<file path="src/rtl/borrow_skip_sub_32_pkg.sv">
// Shared constants and FSM state type for the borrow-skip subtractor.
// The operand and slice widths are fixed; the slice count and index width follow from them.
package bskip_sub_pkg;
    localparam int WIDTH      = 32;
    localparam int SLICE_W    = 4;
    localparam int NUM_SLICES = 8;
    localparam int IDX_W      = 3;

    typedef enum logic [1:0] {
        IDLE,
        RUN,
        DONE
    } bskip_state_t;
endpackage

</file>
<file path="src/rtl/borrow_skip_sub_32_if.sv">
// Handshake and data bundle for borrow_skip_sub_32.
//   master : drives in_valid, a, b, out_ready; sees in_ready and the results
//   slave  : the subtractor side
// The skip_cnt signal exists only when BSKIP_STATS_EN is defined.
interface borrow_skip_sub_32_if;
    import bskip_sub_pkg::*;

    logic             in_valid;
    logic             in_ready;
    logic [WIDTH-1:0] a;
    logic [WIDTH-1:0] b;
    logic             out_valid;
    logic             out_ready;
    logic [WIDTH-1:0] diff;
    logic             borrow;
    logic             zero;
    logic             ovf;
`ifdef BSKIP_STATS_EN
    logic [3:0]       skip_cnt;
`endif

    modport master (
        output in_valid, a, b, out_ready,
`ifdef BSKIP_STATS_EN
        input  skip_cnt,
`endif
        input  in_ready, out_valid, diff, borrow, zero, ovf
    );

    modport slave (
        input  in_valid, a, b, out_ready,
`ifdef BSKIP_STATS_EN
        output skip_cnt,
`endif
        output in_ready, out_valid, diff, borrow, zero, ovf
    );
endinterface

</file>
<file path="src/rtl/borrow_skip_sub_32_slice.sv">
// bskip_slice_4: combinational 4-bit ripple slice with a carry-skip bypass.
//   a, bn : minuend slice and inverted subtrahend slice
//   cin   : incoming carry
//   s     : slice sum
//   cout  : outgoing carry (cin when the whole slice propagates)
//   skip  : all four propagate bits set, so the bypass was used
module bskip_slice_4 (
    input  logic [3:0] a,
    input  logic [3:0] bn,
    input  logic       cin,
    output logic [3:0] s,
    output logic       cout,
    output logic       skip
);
    logic [3:0] p, g;
    logic [4:0] c;

    assign p = a ^ bn;
    assign g = a & bn;

    always_comb begin
        c[0] = cin;
        for (int i = 0; i < 4; i++) begin
            s[i]   = p[i] ^ c[i];
            c[i+1] = g[i] | (p[i] & c[i]);
        end
    end

    // When every bit propagates, the carry-out is the carry-in, so take the short path.
    assign skip = &p;
    assign cout = skip ? cin : c[4];
endmodule

</file>
<file path="src/rtl/borrow_skip_sub_32.sv">
// borrow_skip_sub_32: multi-cycle subtractor computing a - b as a + ~b + 1,
// one 4-bit carry-skip slice per clock, one operation in flight.
//   clk, rst : rising-edge clock, asynchronous active-high reset
//   bus      : slave side of borrow_skip_sub_32_if (operands in, diff/borrow/zero/ovf out)
// Optional: BSKIP_STATS_EN adds skip_cnt, the number of slices that took the skip path.
module borrow_skip_sub_32
    import bskip_sub_pkg::*;
(
    input logic                 clk,
    input logic                 rst,
    borrow_skip_sub_32_if.slave bus
);
    bskip_state_t     state;
    logic [WIDTH-1:0] a_r, bn_r, diff_r, diff_nx;
    logic [IDX_W-1:0] idx;
    logic [4:0]       lsb;
    logic             carry, in_ready_r, out_valid_r, borrow_r, zero_r, ovf_r;
    logic [3:0]       s;
    logic             cout, skip;
    logic             last;

    assign lsb  = {idx, 2'b00};
    assign last = (idx == IDX_W'(NUM_SLICES - 1));

    // Single slice reused every cycle; the index selects which nibble it sees.
    bskip_slice_4 u_slice (
        .a    (a_r[lsb +: SLICE_W]),
        .bn   (bn_r[lsb +: SLICE_W]),
        .cin  (carry),
        .s    (s),
        .cout (cout),
        .skip (skip)
    );

    // Result word with the current slice merged in, so zero/ovf see the final value on the last slice.
    always_comb begin
        diff_nx                = diff_r;
        diff_nx[lsb +: SLICE_W] = s;
    end

    always_ff @(posedge clk or posedge rst) begin
        if (rst) begin
            state       <= IDLE;
            in_ready_r  <= 1'b1;
            out_valid_r <= 1'b0;
            a_r         <= '0;
            bn_r        <= '0;
            diff_r      <= '0;
            carry       <= 1'b0;
            idx         <= '0;
            borrow_r    <= 1'b0;
            zero_r      <= 1'b0;
            ovf_r       <= 1'b0;
        end else begin
            case (state)
                IDLE: if (bus.in_valid) begin
                    a_r        <= bus.a;
                    bn_r       <= ~bus.b;
                    carry      <= 1'b1;    // the +1 of two's-complement negation
                    idx        <= '0;
                    diff_r     <= '0;
                    in_ready_r <= 1'b0;
                    state      <= RUN;
                end
                RUN: begin
                    diff_r <= diff_nx;
                    carry  <= cout;
                    idx    <= idx + 1'b1;
                    if (last) begin
                        borrow_r    <= ~cout;
                        zero_r      <= (diff_nx == '0);
                        // bn_r holds ~b, so equal top bits means the operand signs differ.
                        ovf_r       <= (a_r[WIDTH-1] == bn_r[WIDTH-1]) &&
                                       (diff_nx[WIDTH-1] != a_r[WIDTH-1]);
                        out_valid_r <= 1'b1;
                        state       <= DONE;
                    end
                end
                DONE: if (bus.out_ready) begin
                    out_valid_r <= 1'b0;
                    in_ready_r  <= 1'b1;
                    state       <= IDLE;
                end
                default: state <= IDLE;
            endcase
        end
    end

    assign bus.in_ready  = in_ready_r;
    assign bus.out_valid = out_valid_r;
    assign bus.diff      = diff_r;
    assign bus.borrow    = borrow_r;
    assign bus.zero      = zero_r;
    assign bus.ovf       = ovf_r;

`ifdef BSKIP_STATS_EN
    logic [3:0] skip_cnt_r;

    always_ff @(posedge clk or posedge rst) begin
        if (rst)
            skip_cnt_r <= '0;
        else if (state == IDLE && bus.in_valid)
            skip_cnt_r <= '0;
        else if (state == RUN && skip)
            skip_cnt_r <= skip_cnt_r + 1'b1;
    end

    assign bus.skip_cnt = skip_cnt_r;
`endif
endmodule
</file>
<file path="src/flat_wrapper.sv">
// flat-port wrapper written by rule: the top's interface ports become plain ports
module borrow_skip_sub_32_flat import bskip_sub_pkg::*;
  (clk, rst, bus_in_valid, bus_a, bus_b, bus_out_ready, bus_in_ready, bus_out_valid, bus_diff, bus_borrow, bus_zero, bus_ovf);
  borrow_skip_sub_32_if bus_i ();
  input logic clk;
  input logic rst;
  input wire logic [$bits(bus_i.in_valid)-1:0] bus_in_valid;
  input wire logic [$bits(bus_i.a)-1:0] bus_a;
  input wire logic [$bits(bus_i.b)-1:0] bus_b;
  input wire logic [$bits(bus_i.out_ready)-1:0] bus_out_ready;
  output wire logic [$bits(bus_i.in_ready)-1:0] bus_in_ready;
  output wire logic [$bits(bus_i.out_valid)-1:0] bus_out_valid;
  output wire logic [$bits(bus_i.diff)-1:0] bus_diff;
  output wire logic [$bits(bus_i.borrow)-1:0] bus_borrow;
  output wire logic [$bits(bus_i.zero)-1:0] bus_zero;
  output wire logic [$bits(bus_i.ovf)-1:0] bus_ovf;
  assign bus_i.in_valid = bus_in_valid;
  assign bus_i.a = bus_a;
  assign bus_i.b = bus_b;
  assign bus_i.out_ready = bus_out_ready;
  assign bus_in_ready = bus_i.in_ready;
  assign bus_out_valid = bus_i.out_valid;
  assign bus_diff = bus_i.diff;
  assign bus_borrow = bus_i.borrow;
  assign bus_zero = bus_i.zero;
  assign bus_ovf = bus_i.ovf;
  borrow_skip_sub_32 u_core (.clk(clk), .rst(rst), .bus(bus_i));
endmodule
</file>
<file path="config.mk">
export PLATFORM = ihp-sg13g2
export DESIGN_NAME = borrow_skip_sub_32_flat
export DESIGN_NICKNAME = d
export VERILOG_FILES = /design/src/rtl/borrow_skip_sub_32_pkg.sv /design/src/rtl/borrow_skip_sub_32_if.sv /design/src/rtl/borrow_skip_sub_32_slice.sv /design/src/rtl/borrow_skip_sub_32.sv /design/src/flat_wrapper.sv
export SDC_FILE = /design/constraint.sdc
export NUM_CORES = 1
export LEC_CHECK = 0
export ABC_CLOCK_PERIOD_IN_PS = 7700
export BUFFER_PORTS_ARGS = -buffer_cell sg13g2_buf_2
export CAP_MARGIN = 15
export CELL_PAD_IN_SITES_DETAIL_PLACEMENT = 1
export CELL_PAD_IN_SITES_GLOBAL_PLACEMENT = 1
export CORE_AREA = 18 18 197 129
export CTS_BUF_LIST = sg13g2_buf_8
export DETAILED_ROUTE_END_ITERATION = 10
export DIE_AREA = 0 0 215 147
export PLACE_DENSITY_LB_ADDON = 0.15
export SETUP_SLACK_MARGIN = 0.1
export SLEW_MARGIN = 20
export SYNTH_ARGS = -nofsm -noshare
export SYNTH_HDL_FRONTEND = slang
export SYNTH_SLANG_ARGS = --single-unit
</file>
<file path="constraint.sdc">
create_clock -name clk -period 7.7 [get_ports clk]
set_input_delay 1.155 -clock clk [delete_from_list [all_inputs] [get_ports clk]]
set_output_delay 1.155 -clock clk [all_outputs]
set_load 0.02 [all_outputs]
</file>
## Word-level counts from Yosys, hierarchy flattened

Cells that the tools add are included.
W data, S select, Z words.

| operators by class | value |
|---|---|
| $add $sub $neg | 2 |
| equal/unequal tests | 8 |
| shift operators | 4 |
| mux-type cells | 18 |
| bitwise gates (word level) | 16 |
| reductions and logical operators | 13 |

Operators with widths:

| kind | number |
|---|---|
| $pmux W32 S2 | 1 |
| $shiftx A32 B6 Y4 | 2 |
| $bwmux W32 | 1 |
| $logic_not A32 Y1 | 1 |
| $mux W32 | 1 |
| $not A32 Y32 | 1 |
| $shift A4 B7 Y32 const A | 1 |
| $shiftx A4 B7 Y32 | 1 |
| $reduce_and A3 Y1 | 3 |
| $neg A5 Y7 | 1 |
| $mux W1 | 6 |
| $mux W2 | 3 |
| $pmux W1 S2 | 3 |
| $pmux W2 S3 | 1 |
| $pmux W3 S2 | 1 |
| $reduce_and A2 Y1 | 3 |
| $reduce_bool A2 Y1 | 3 |
| $and A1 B1 Y1 | 4 |
| $and A4 B4 Y4 | 1 |
| $ne A2 B2 Y1 const B | 2 |
| $or A1 B1 Y1 | 4 |
| $reduce_and A4 Y1 | 1 |
| $xor A1 B1 Y1 | 4 |
| $xor A4 B4 Y4 | 1 |
| other kinds (11) | 11 |

| storage, ports and cells | value |
|---|---|
| bits in registers | 107 |
| bits of input ports | 68 |
| output and inout port bits | 37 |
| logic and storage cells | 72 |

## Depth between registers and ports, before layout

Gate-level depths: netlist of the first run.

| logic depth | value |
|---|---|
| word-level depth | 13 |
| depth in mapped cells | 13 |
| mapped depth without buffers | 10 |

## Modules after synthesis

Synthesis of the first run repeated with hierarchy kept, for this count alone.

| second synthesis, totals | value |
|---|---|
| cells, all modules | 472 |
| area total of the unflattened synthesis | 9484.3 um2 |

By module, submodules not included:

| module | times used | cells an instance | area an instance (um2) | seq. area each (um2) |
|---|---|---|---|---|
| borrow_skip_sub_32 | 1 | 449 | 9233.9 | 5241.8 |
| bskip_slice_4 | 1 | 23 | 250.3 | 0.0 |

## Least setup slack after synthesis of the first run

OpenSTA, ideal clock, no wires.

| timing path | value |
|---|---|
| path kind | input-to-reg |
| start | in bus_in_valid |
| end | reg u_core.bn_r[10] |
| setup time | 0.130 ns |
| data arrival time | 1.836 ns |
| slack | 5.734 ns |
| stages | 6 |
| buffers on the path | 3 |
| cell sequence | nor2b_1 nand2_1 buf_1 buf_1 buf_1 o21ai_1 |

| between the ends | value |
|---|---|
| cells in the longest elaborated chain, start to end | 1 |

RTL lines:

| what | line | text |
|---|---|---|
| start, declared | flat_wrapper.sv:7 | `input wire logic [$bits(bus_i.in_valid)-1:0] bus_in_valid;` |
| $reduce_and A2 Y1 (no line) | -- |  |
| end signal, assigned | borrow_skip_sub_32.sv:58 | `bn_r <= ~bus.b;` |
| end, declared | borrow_skip_sub_32.sv:14 | `logic [WIDTH-1:0] a_r, bn_r, diff_r, diff_nx;` |

No other way between the ends.
A chain may end at the register's enable or synchronous reset.

## Worst setup path after layout of the first run

| timing path | value |
|---|---|
| start | reg u_core.idx[1] |
| end | reg u_core.diff_r[3], in the netlist u_core.bus.diff[3] |

| between the ends | value |
|---|---|
| cells in the longest elaborated chain, start to end | 12 |
| elaborated cells between the ends (all ways) | 19 |
| classes of those cells | 1 x add/sub; 4 x shift; 2 x mux; 12 x bitwise |

RTL lines:

| what | line | text |
|---|---|---|
| start, declared | borrow_skip_sub_32.sv:15 | `logic [IDX_W-1:0] idx;` |
| start signal, assigned | borrow_skip_sub_32.sv:68 | `idx <= idx + 1'b1;` |
| $shiftx A32 B6 Y4, on equally long branches | borrow_skip_sub_32.sv:27, borrow_skip_sub_32.sv:28 |  |
| $xor A4 B4 Y4 | borrow_skip_sub_32_slice.sv:18 | `assign p = a ^ bn;` |
| $and A1 B1 Y1 | borrow_skip_sub_32_slice.sv:25 | `c[i+1] = g[i] \| (p[i] & c[i]);` |
| $or A1 B1 Y1 | borrow_skip_sub_32_slice.sv:25 |  |
| $and A1 B1 Y1 | borrow_skip_sub_32_slice.sv:25 |  |
| $or A1 B1 Y1 | borrow_skip_sub_32_slice.sv:25 |  |
| $and A1 B1 Y1 | borrow_skip_sub_32_slice.sv:25 |  |
| $or A1 B1 Y1 | borrow_skip_sub_32_slice.sv:25 |  |
| $xor A1 B1 Y1 | borrow_skip_sub_32_slice.sv:24 | `s[i] = p[i] ^ c[i];` |
| $shiftx A4 B7 Y32 | borrow_skip_sub_32.sv:38 | `diff_nx[lsb +: SLICE_W] = s;` |
| $bwmux W32 (*) | borrow_skip_sub_32.sv:38 |  |
| $pmux W32 S2 (*) | borrow_skip_sub_32.sv:55 | `case (state)` |
| end signal, assigned | borrow_skip_sub_32.sv:66 | `diff_r <= diff_nx;` |
| end, declared | borrow_skip_sub_32.sv:14 |  |

Mark *: on every way between the ends. The rest lies on a longest branch, timed or not.

==> results of run 1 <==
## synth_stat cells (5+ instances only)
| library cell | number |
|---|---|
| a21o_1 | 10 |
| a21oi_1 | 7 |
| a22oi_1 | 5 |
| buf_1 | 22 |
| dfrbpq_1 | 107 |
| inv_1 | 8 |
| mux2_1 | 47 |
| mux4_1 | 9 |
| nand2_1 | 86 |
| nand2b_1 | 7 |
| nand3_1 | 9 |
| nor2_1 | 22 |
| nor3_1 | 5 |
| o21ai_1 | 93 |
| or2_1 | 11 |
| xnor2_1 | 6 |
## final timing paths
| kind | start | end | slack [ns] | cells after the start |
|---|---|---|---|---|
| hold reg to reg | u_core.bn_r[27]$_DFFE_PP0P_ | u_core.bn_r[27]$_DFFE_PP0P_ | 0.29 | 2 |
| min in group asynchronous | rst | u_core.bus.in_ready$_DFFE_PP1P_ | 1.27 | 2 |
| setup reg to reg | u_core.idx[1]$_DFFE_PP0P_ | u_core.bus.diff[3]$_DFFE_PP0P_ | 5.15 | 11 |
| setup / recovery | u_core.idx[1]$_DFFE_PP0P_ | u_core.bus.diff[3]$_DFFE_PP0P_ | 5.15 | 11 |
| hold / removal | u_core.bn_r[27]$_DFFE_PP0P_ | u_core.bn_r[27]$_DFFE_PP0P_ | 0.29 | 2 |
| max in group asynchronous | rst | u_core.a_r[17]$_DFFE_PP0P_ | 5.43 | 6 |
## cells by family after synthesis
logic type      after synthesis  synth area share
mux                          56             0.126
simple gates                162             0.142
buf+inv                      40            0.0471
xor+xnor                      7            0.0107
flops                       107             0.553
compound gates              119             0.121
## sequential cells by signal, indices dropped and copies added, names as in the netlist
signal	count
u_core.bus.out_valid	1
u_core.bus.in_ready	1
u_core.bus.borrow	1
u_core.idx	3
u_core.state	2
u_core.bus.ovf	1
u_core.carry	1
u_core.a_r	32
u_core.bus.diff	32
u_core.bn_r	32
u_core.bus.zero	1
## worst min-delay path, delay by kind of cell (launching register included)
family / cells / cell delay, ns
AOI/OAI and AO/OA: 1 / 0.04
DFF: 1 / 0.18
and+or+nand+nor: 1 / 0.04
## cell type report
cell class              instances  area, sq um  share of cell area
flip-flops and latches        107         5240               0.485
multi-input cells             344         3790               0.350
repair buffers                152         1290               0.119
clock buffers                  17          401              0.0371
inverters                      10         61.7             0.00571
clock inverters                 5         27.2             0.00252
## routing by layer
layer	GRT usage	vias to the layer above	wire length [microns]
Metal2	0.207	1931	10700
Metal1	-	2082	-
Metal5	0	-	0
Metal3	0.159	36	10300
Metal4	0	0	181
## per-stage QoR
step	area (sq um)	hold WS (ns)	utilization	std cells	setup slack [ns]
floorplan	9480	0.262	-	491	4.50
global placement	10400	0.272	0.530	613	5.07
detailed placement	10400	0.280	0.530	613	4.99
CTS	10800	0.289	0.552	635	5.19
global route	10800	0.304	0.552	635	4.95
finish	10800	0.288	0.552	635	5.15
==> flow_metrics.tcl, run 1 <==
set metrics [dict create \
    antenna_found_initial 0 \
    arrival_ns 2.65 \
    drc 0 \
    wl_mm 21.2 \
    slew_violations 0 \
    place_hpwl_mm 16.9 \
    io_pins 105 \
    synth_top_area_frac 0.553 \
    slowest_stage "buf_1" \
    synth_seq_area_share 0.553 \
    grt_overflow 0 \
    rsz0062_at_grt "false" \
    outcome "finished with violations" \
    fillers 1265 \
    worstPathRequired_ns 7.79 \
    synth_ff_type "dfrbpq_1" \
    clockBufferDepth 2 \
    dr.pass1.iters 4 \
    htreeDepth 4 \
    fin_skew_ns 0.00934 \
    path_delay_family "simple AND/OR/NAND/NOR gates" \
    ys_warn_count 1 \
    drv_cap 0 \
    violations "fanout limit" \
    grt_max_degree 17 \
    cts_sinks 107 \
    drtIter0Drc 173 \
    path_max_fanout 8 \
    io_buffer_count 104 \
    nWellTaps 0 \
    root_buffer "buf_8" \
    crit_type "reg -> reg" \
    cts_made_buffers 17 \
    grt_pass1_vias 4458 \
    ys_ff_latch 107 \
    post_cts_resize_count 0 \
    path_cells "buf_1 -> buf_1 -> mux2_1 -> nor2_1 -> nor4_2 -> or2_1 -> nand4_1 -> a22oi_1 -> xnor2_1 -> nand2_2 -> o21ai_1" \
    period_needed_ns 2.55 \
    crit_path_end_kind "flip-flop" \
    crit_path_max_incr_delay_ns 0.35 \
    initial_utilization 0.484 \
    tightest_slew_ns 0.545 \
    syn2layout_area_growth_pct 14.1 \
    syn_avg_cell_area_sq_um 19.3 \
    relSlewSlack 0.783 \
    fmax_ghz 0.391 \
    die_x_microns 215 \
    postCtsSetupRepairBufs 0 \
    drive_gt1_frac 0.205 \
    wl_per_cell_microns 33.4 \
    final-setup-viol-count 0 \
    crit_path_start_kind "flip-flop" \
    drv_fanout 1 \
    crit_top_cell "buf_1" \
    path_buf_inv 2 \
    finalHoldViolCount 0 \
    clk_latency_ns 0.24 \
    synth_area_leaders "dfrbpq_1, mux2_1, o21ai_1" \
    ant_nets 0 \
    synth_fp_nets 559 \
    fin_crit_sh 0.332 \
    design.core.area_sq_um 19600 \
    diodes 0 \
    synth_cell_types 35 \
    grt_pass1_wl_mm 32.2 \
    yosysTopAreaCell "dfrbpq_1" \
    synthCells 491 \
    nets 700 \
    place.gp.congestion 0.507 \
    vias 4049 \
    syn_area_sq_um 9480 \
    die_area_sq_um 31600 \
    grt.total_usage 0.0905 \
    tritoncts "built" \
    final_common_cell "dfrbpq_1" \
    clk_pin_slew_ns 0.03 \
    dieHeight_microns 147 \
    via_per_inst 6.38 \
    postCtsHoldBufs 0 \
    rows 29 \
    finalSetupTns_ns 0 \
    holdCritPathClass "reg -> reg" \
    layout_common_cells "dfrbpq_1, buf_2, o21ai_1, nand2_1, buf_1" \
]
Power of run 1 is not shown: default switching activity piles up to over one toggle a cycle in this logic, so the estimate is an artifact.
==> inputs of run 2 (changes only) <==
--- a/config.mk
+++ b/config.mk
@@ -5,15 +5,15 @@
 export SDC_FILE = /design/constraint.sdc
 export NUM_CORES = 1
 export LEC_CHECK = 0
-export ABC_CLOCK_PERIOD_IN_PS = 7700
+export ABC_CLOCK_PERIOD_IN_PS = 2200
 export BUFFER_PORTS_ARGS = -buffer_cell sg13g2_buf_2
 export CAP_MARGIN = 15
 export CELL_PAD_IN_SITES_DETAIL_PLACEMENT = 1
 export CELL_PAD_IN_SITES_GLOBAL_PLACEMENT = 1
-export CORE_AREA = 18 18 197 129
+export CORE_AREA = 18 18 213 139
 export CTS_BUF_LIST = sg13g2_buf_8
 export DETAILED_ROUTE_END_ITERATION = 10
-export DIE_AREA = 0 0 215 147
+export DIE_AREA = 0 0 231 157
 export PLACE_DENSITY_LB_ADDON = 0.15
 export SETUP_SLACK_MARGIN = 0.1
 export SLEW_MARGIN = 20
==> constraint.sdc (replaced) <==
create_clock -name clk -period 2.2 [get_ports clk]
set_input_delay 0.33 -clock clk [delete_from_list [all_inputs] [get_ports clk]]
set_output_delay 0.33 -clock clk [all_outputs]
set_load 0.02 [all_outputs]
==> run 2 against run 1 <==
Net effect: the flow still finishes with violations (fanout limit); via count is 1.3% higher; critical path depth up 1; critical endpoint is now u_core.bus.ovf$_DFFE_PP0P_; largest cell class unchanged; maximum frequency up 28%; worst hold slack worse by 0.053 ns; highest routed layer unchanged; design area grew 1.7%; flip-flop and latch count unchanged; clock-buffer cell count unchanged.
==> flow_metrics.tcl, run 2 (same netlist as run 1, synthesis figures left out) <==
set metrics [dict create \
    crit_type "reg -> reg" \
    clk_pin_slew_ns 0.04 \
    relSlewSlack 0.807 \
    crit_path_start_kind "flip-flop" \
    placed_area_sq_um 10500 \
    root_buffer "buf_8" \
    grt_max_degree 17 \
    wl_mm 21.6 \
    worstPathRequired_ns 2.31 \
    tightest_slew_ns 0.485 \
    worst-r2r-setup-slack_ns 0.21 \
    clk_latency_ns 0.23 \
    rsz0062_at_grt "false" \
    nets 718 \
    crit_path_max_incr_delay_ns 0.22 \
    crit_path_end_kind "flip-flop" \
    wl_per_cell_microns 33.1 \
    fillers 1503 \
    io_buffer_count 104 \
    final_common_cell "buf_2" \
    gr-usage-metal2 0.180 \
    fin_skew_ns 0.00411 \
    rr_startpoint "u_core.idx[1]$_DFFE_PP0P_" \
    path_delay_family "simple AND/OR/NAND/NOR gates" \
    drtIter0Drc 174 \
    drv_cap 0 \
    slowest_stage "xnor2_1" \
    initial_utilization 0.416 \
    htreeDepth 4 \
    vias 4101 \
    finalSetupTns_ns 0 \
    ant_nets 0 \
    grt_pass1_wl_mm 33.5 \
    final-setup-viol-count 0 \
    drive_gt1_frac 0.213 \
    finalHoldViolCount 0 \
    crit_start "u_core.idx[1]$_DFFE_PP0P_" \
    slew_violations 0 \
    rr_endpoint "u_core.bus.ovf$_DFFE_PP0P_" \
    fin_crit_sh 0.905 \
    min_to "u_core.bn_r[25]$_DFFE_PP0P_" \
    grt_pass1_vias 4662 \
    fmax_ghz 0.502 \
    dr.pass1.iters 4 \
    min_path_cells 2 \
    layout_common_cells "buf_2, dfrbpq_1, o21ai_1, nand2_1, buf_1" \
    diodes 0 \
    nWellTaps 0 \
    io_pins 105 \
    place_hpwl_mm 17.6 \
    grt.total_usage 0.0815 \
    antenna_found_initial 0 \
    via_per_inst 6.28 \
    outcome "finished with violations" \
    drv_fanout 1 \
    grt_most_used_layer "Metal2" \
    tritoncts "built" \
    place.gp.congestion 0.500 \
    cts_sinks 107 \
    hold_start "bus_b[25]" \
    stdcell_area_sq_um 11000 \
    dieHeight_microns 157 \
    die_x_microns 231 \
    rows 31 \
    path_cells "buf_1 -> mux2_1 -> o21ai_1 -> nor4_2 -> or2_1 -> nand4_1 -> a22oi_1 -> xnor2_1 -> buf_1 -> nand2_1 -> o21ai_1 -> mux2_1" \
    arrival_ns 2.11 \
    violations "fanout limit" \
    design.core.area_sq_um 22800 \
    syn2layout_area_growth_pct 16.0 \
    path_max_fanout 6 \
    drc 0 \
    holdCritPathClass "in -> reg" \
    path_buf_inv 2 \
    reg2reg_depth 12 \
    die_area_sq_um 36300 \
    period_needed_ns 1.99 \
    cp.depth 12 \
    grt_overflow 0 \
    postCtsHoldBufs 0 \
    cts_made_buffers 17 \
    use_metal3 0.149 \
    clockBufferDepth 2 \
    grtUsagemetal4 0 \
]
==> run 2: cell types whose count changed in the layout (fill, tap and decap cells not counted), sizes merged <==
cell / change
buf: +18
==> run 2: layout make-up <==
type | instances | area (sq um) | share of cell area
sequential | 107 | 5240 | 0.477
multi-input combinational | 344 | 3790 | 0.345
timing repair buffer | 170 | 1470 | 0.134
clock buffer | 17 | 401 | 0.0365
inverter | 10 | 63.5 | 0.00578
clock inverter | 5 | 27.2 | 0.00248
==> run 2: worst register-to-register path, delay by kind of cell (launching register included) <==
kind	cells	stage delay (ns)
and+or+nand+nor	4	0.54
buffers and inverters	2	0.32
AOI/OAI and AO/OA	3	0.30
muxes	2	0.29
xor gates and xnor gates	1	0.22
DFF	1	0.20
==> run 2: how the worst max path moves through the flow <==
stage | endpoint | slack, ns
final | u_core.bus.ovf$_DFFE_PP0P_ | 0.21
after CTS | u_core.bus.diff[18]$_DFFE_PP0P_ | 0.12
after floorplan | u_core.bus.diff[23]$_DFFE_PP0P_ | 0.60
after global routing | u_core.bus.ovf$_DFFE_PP0P_ | 0.08
after detailed placement | u_core.bus.diff[18]$_DFFE_PP0P_ | 0.18
after global placement | u_core.bus.diff[2]$_DFFE_PP0P_ | 0.24
==> run 2: per-stage QoR <==
step / worst slack, ns / utilization / std cells / hold WS [ns]
2_1_floorplan: 0.599 / - / 491 / 0.262
3_3_place_gp: 0.239 / 0.461 / 627 / 0.273
3_5_place_dp: 0.176 / 0.461 / 627 / 0.276
4_1_cts: 0.117 / 0.480 / 649 / 0.218
5_1_grt: 0.0845 / 0.483 / 653 / 0.213
6_report: 0.208 / 0.483 / 653 / 0.235
==> run 2: what timing repair did <==
action / CTS / global route
gates resized for setup: 0 / 4
setup endpoints to repair: 0 / 17
setup buffers: 0 / 4
==> run 2: metal layers <==
metal | part of all wire | vias up | routed length [microns]
Metal5 | 0 | - | 0
Metal4 | 0.0098 | 0 | 213
Metal3 | 0.52 | 40 | 11200
Metal2 | 0.47 | 1932 | 10300
Metal1 | - | 2129 | -
Power of run 2 is left out for the same reason.
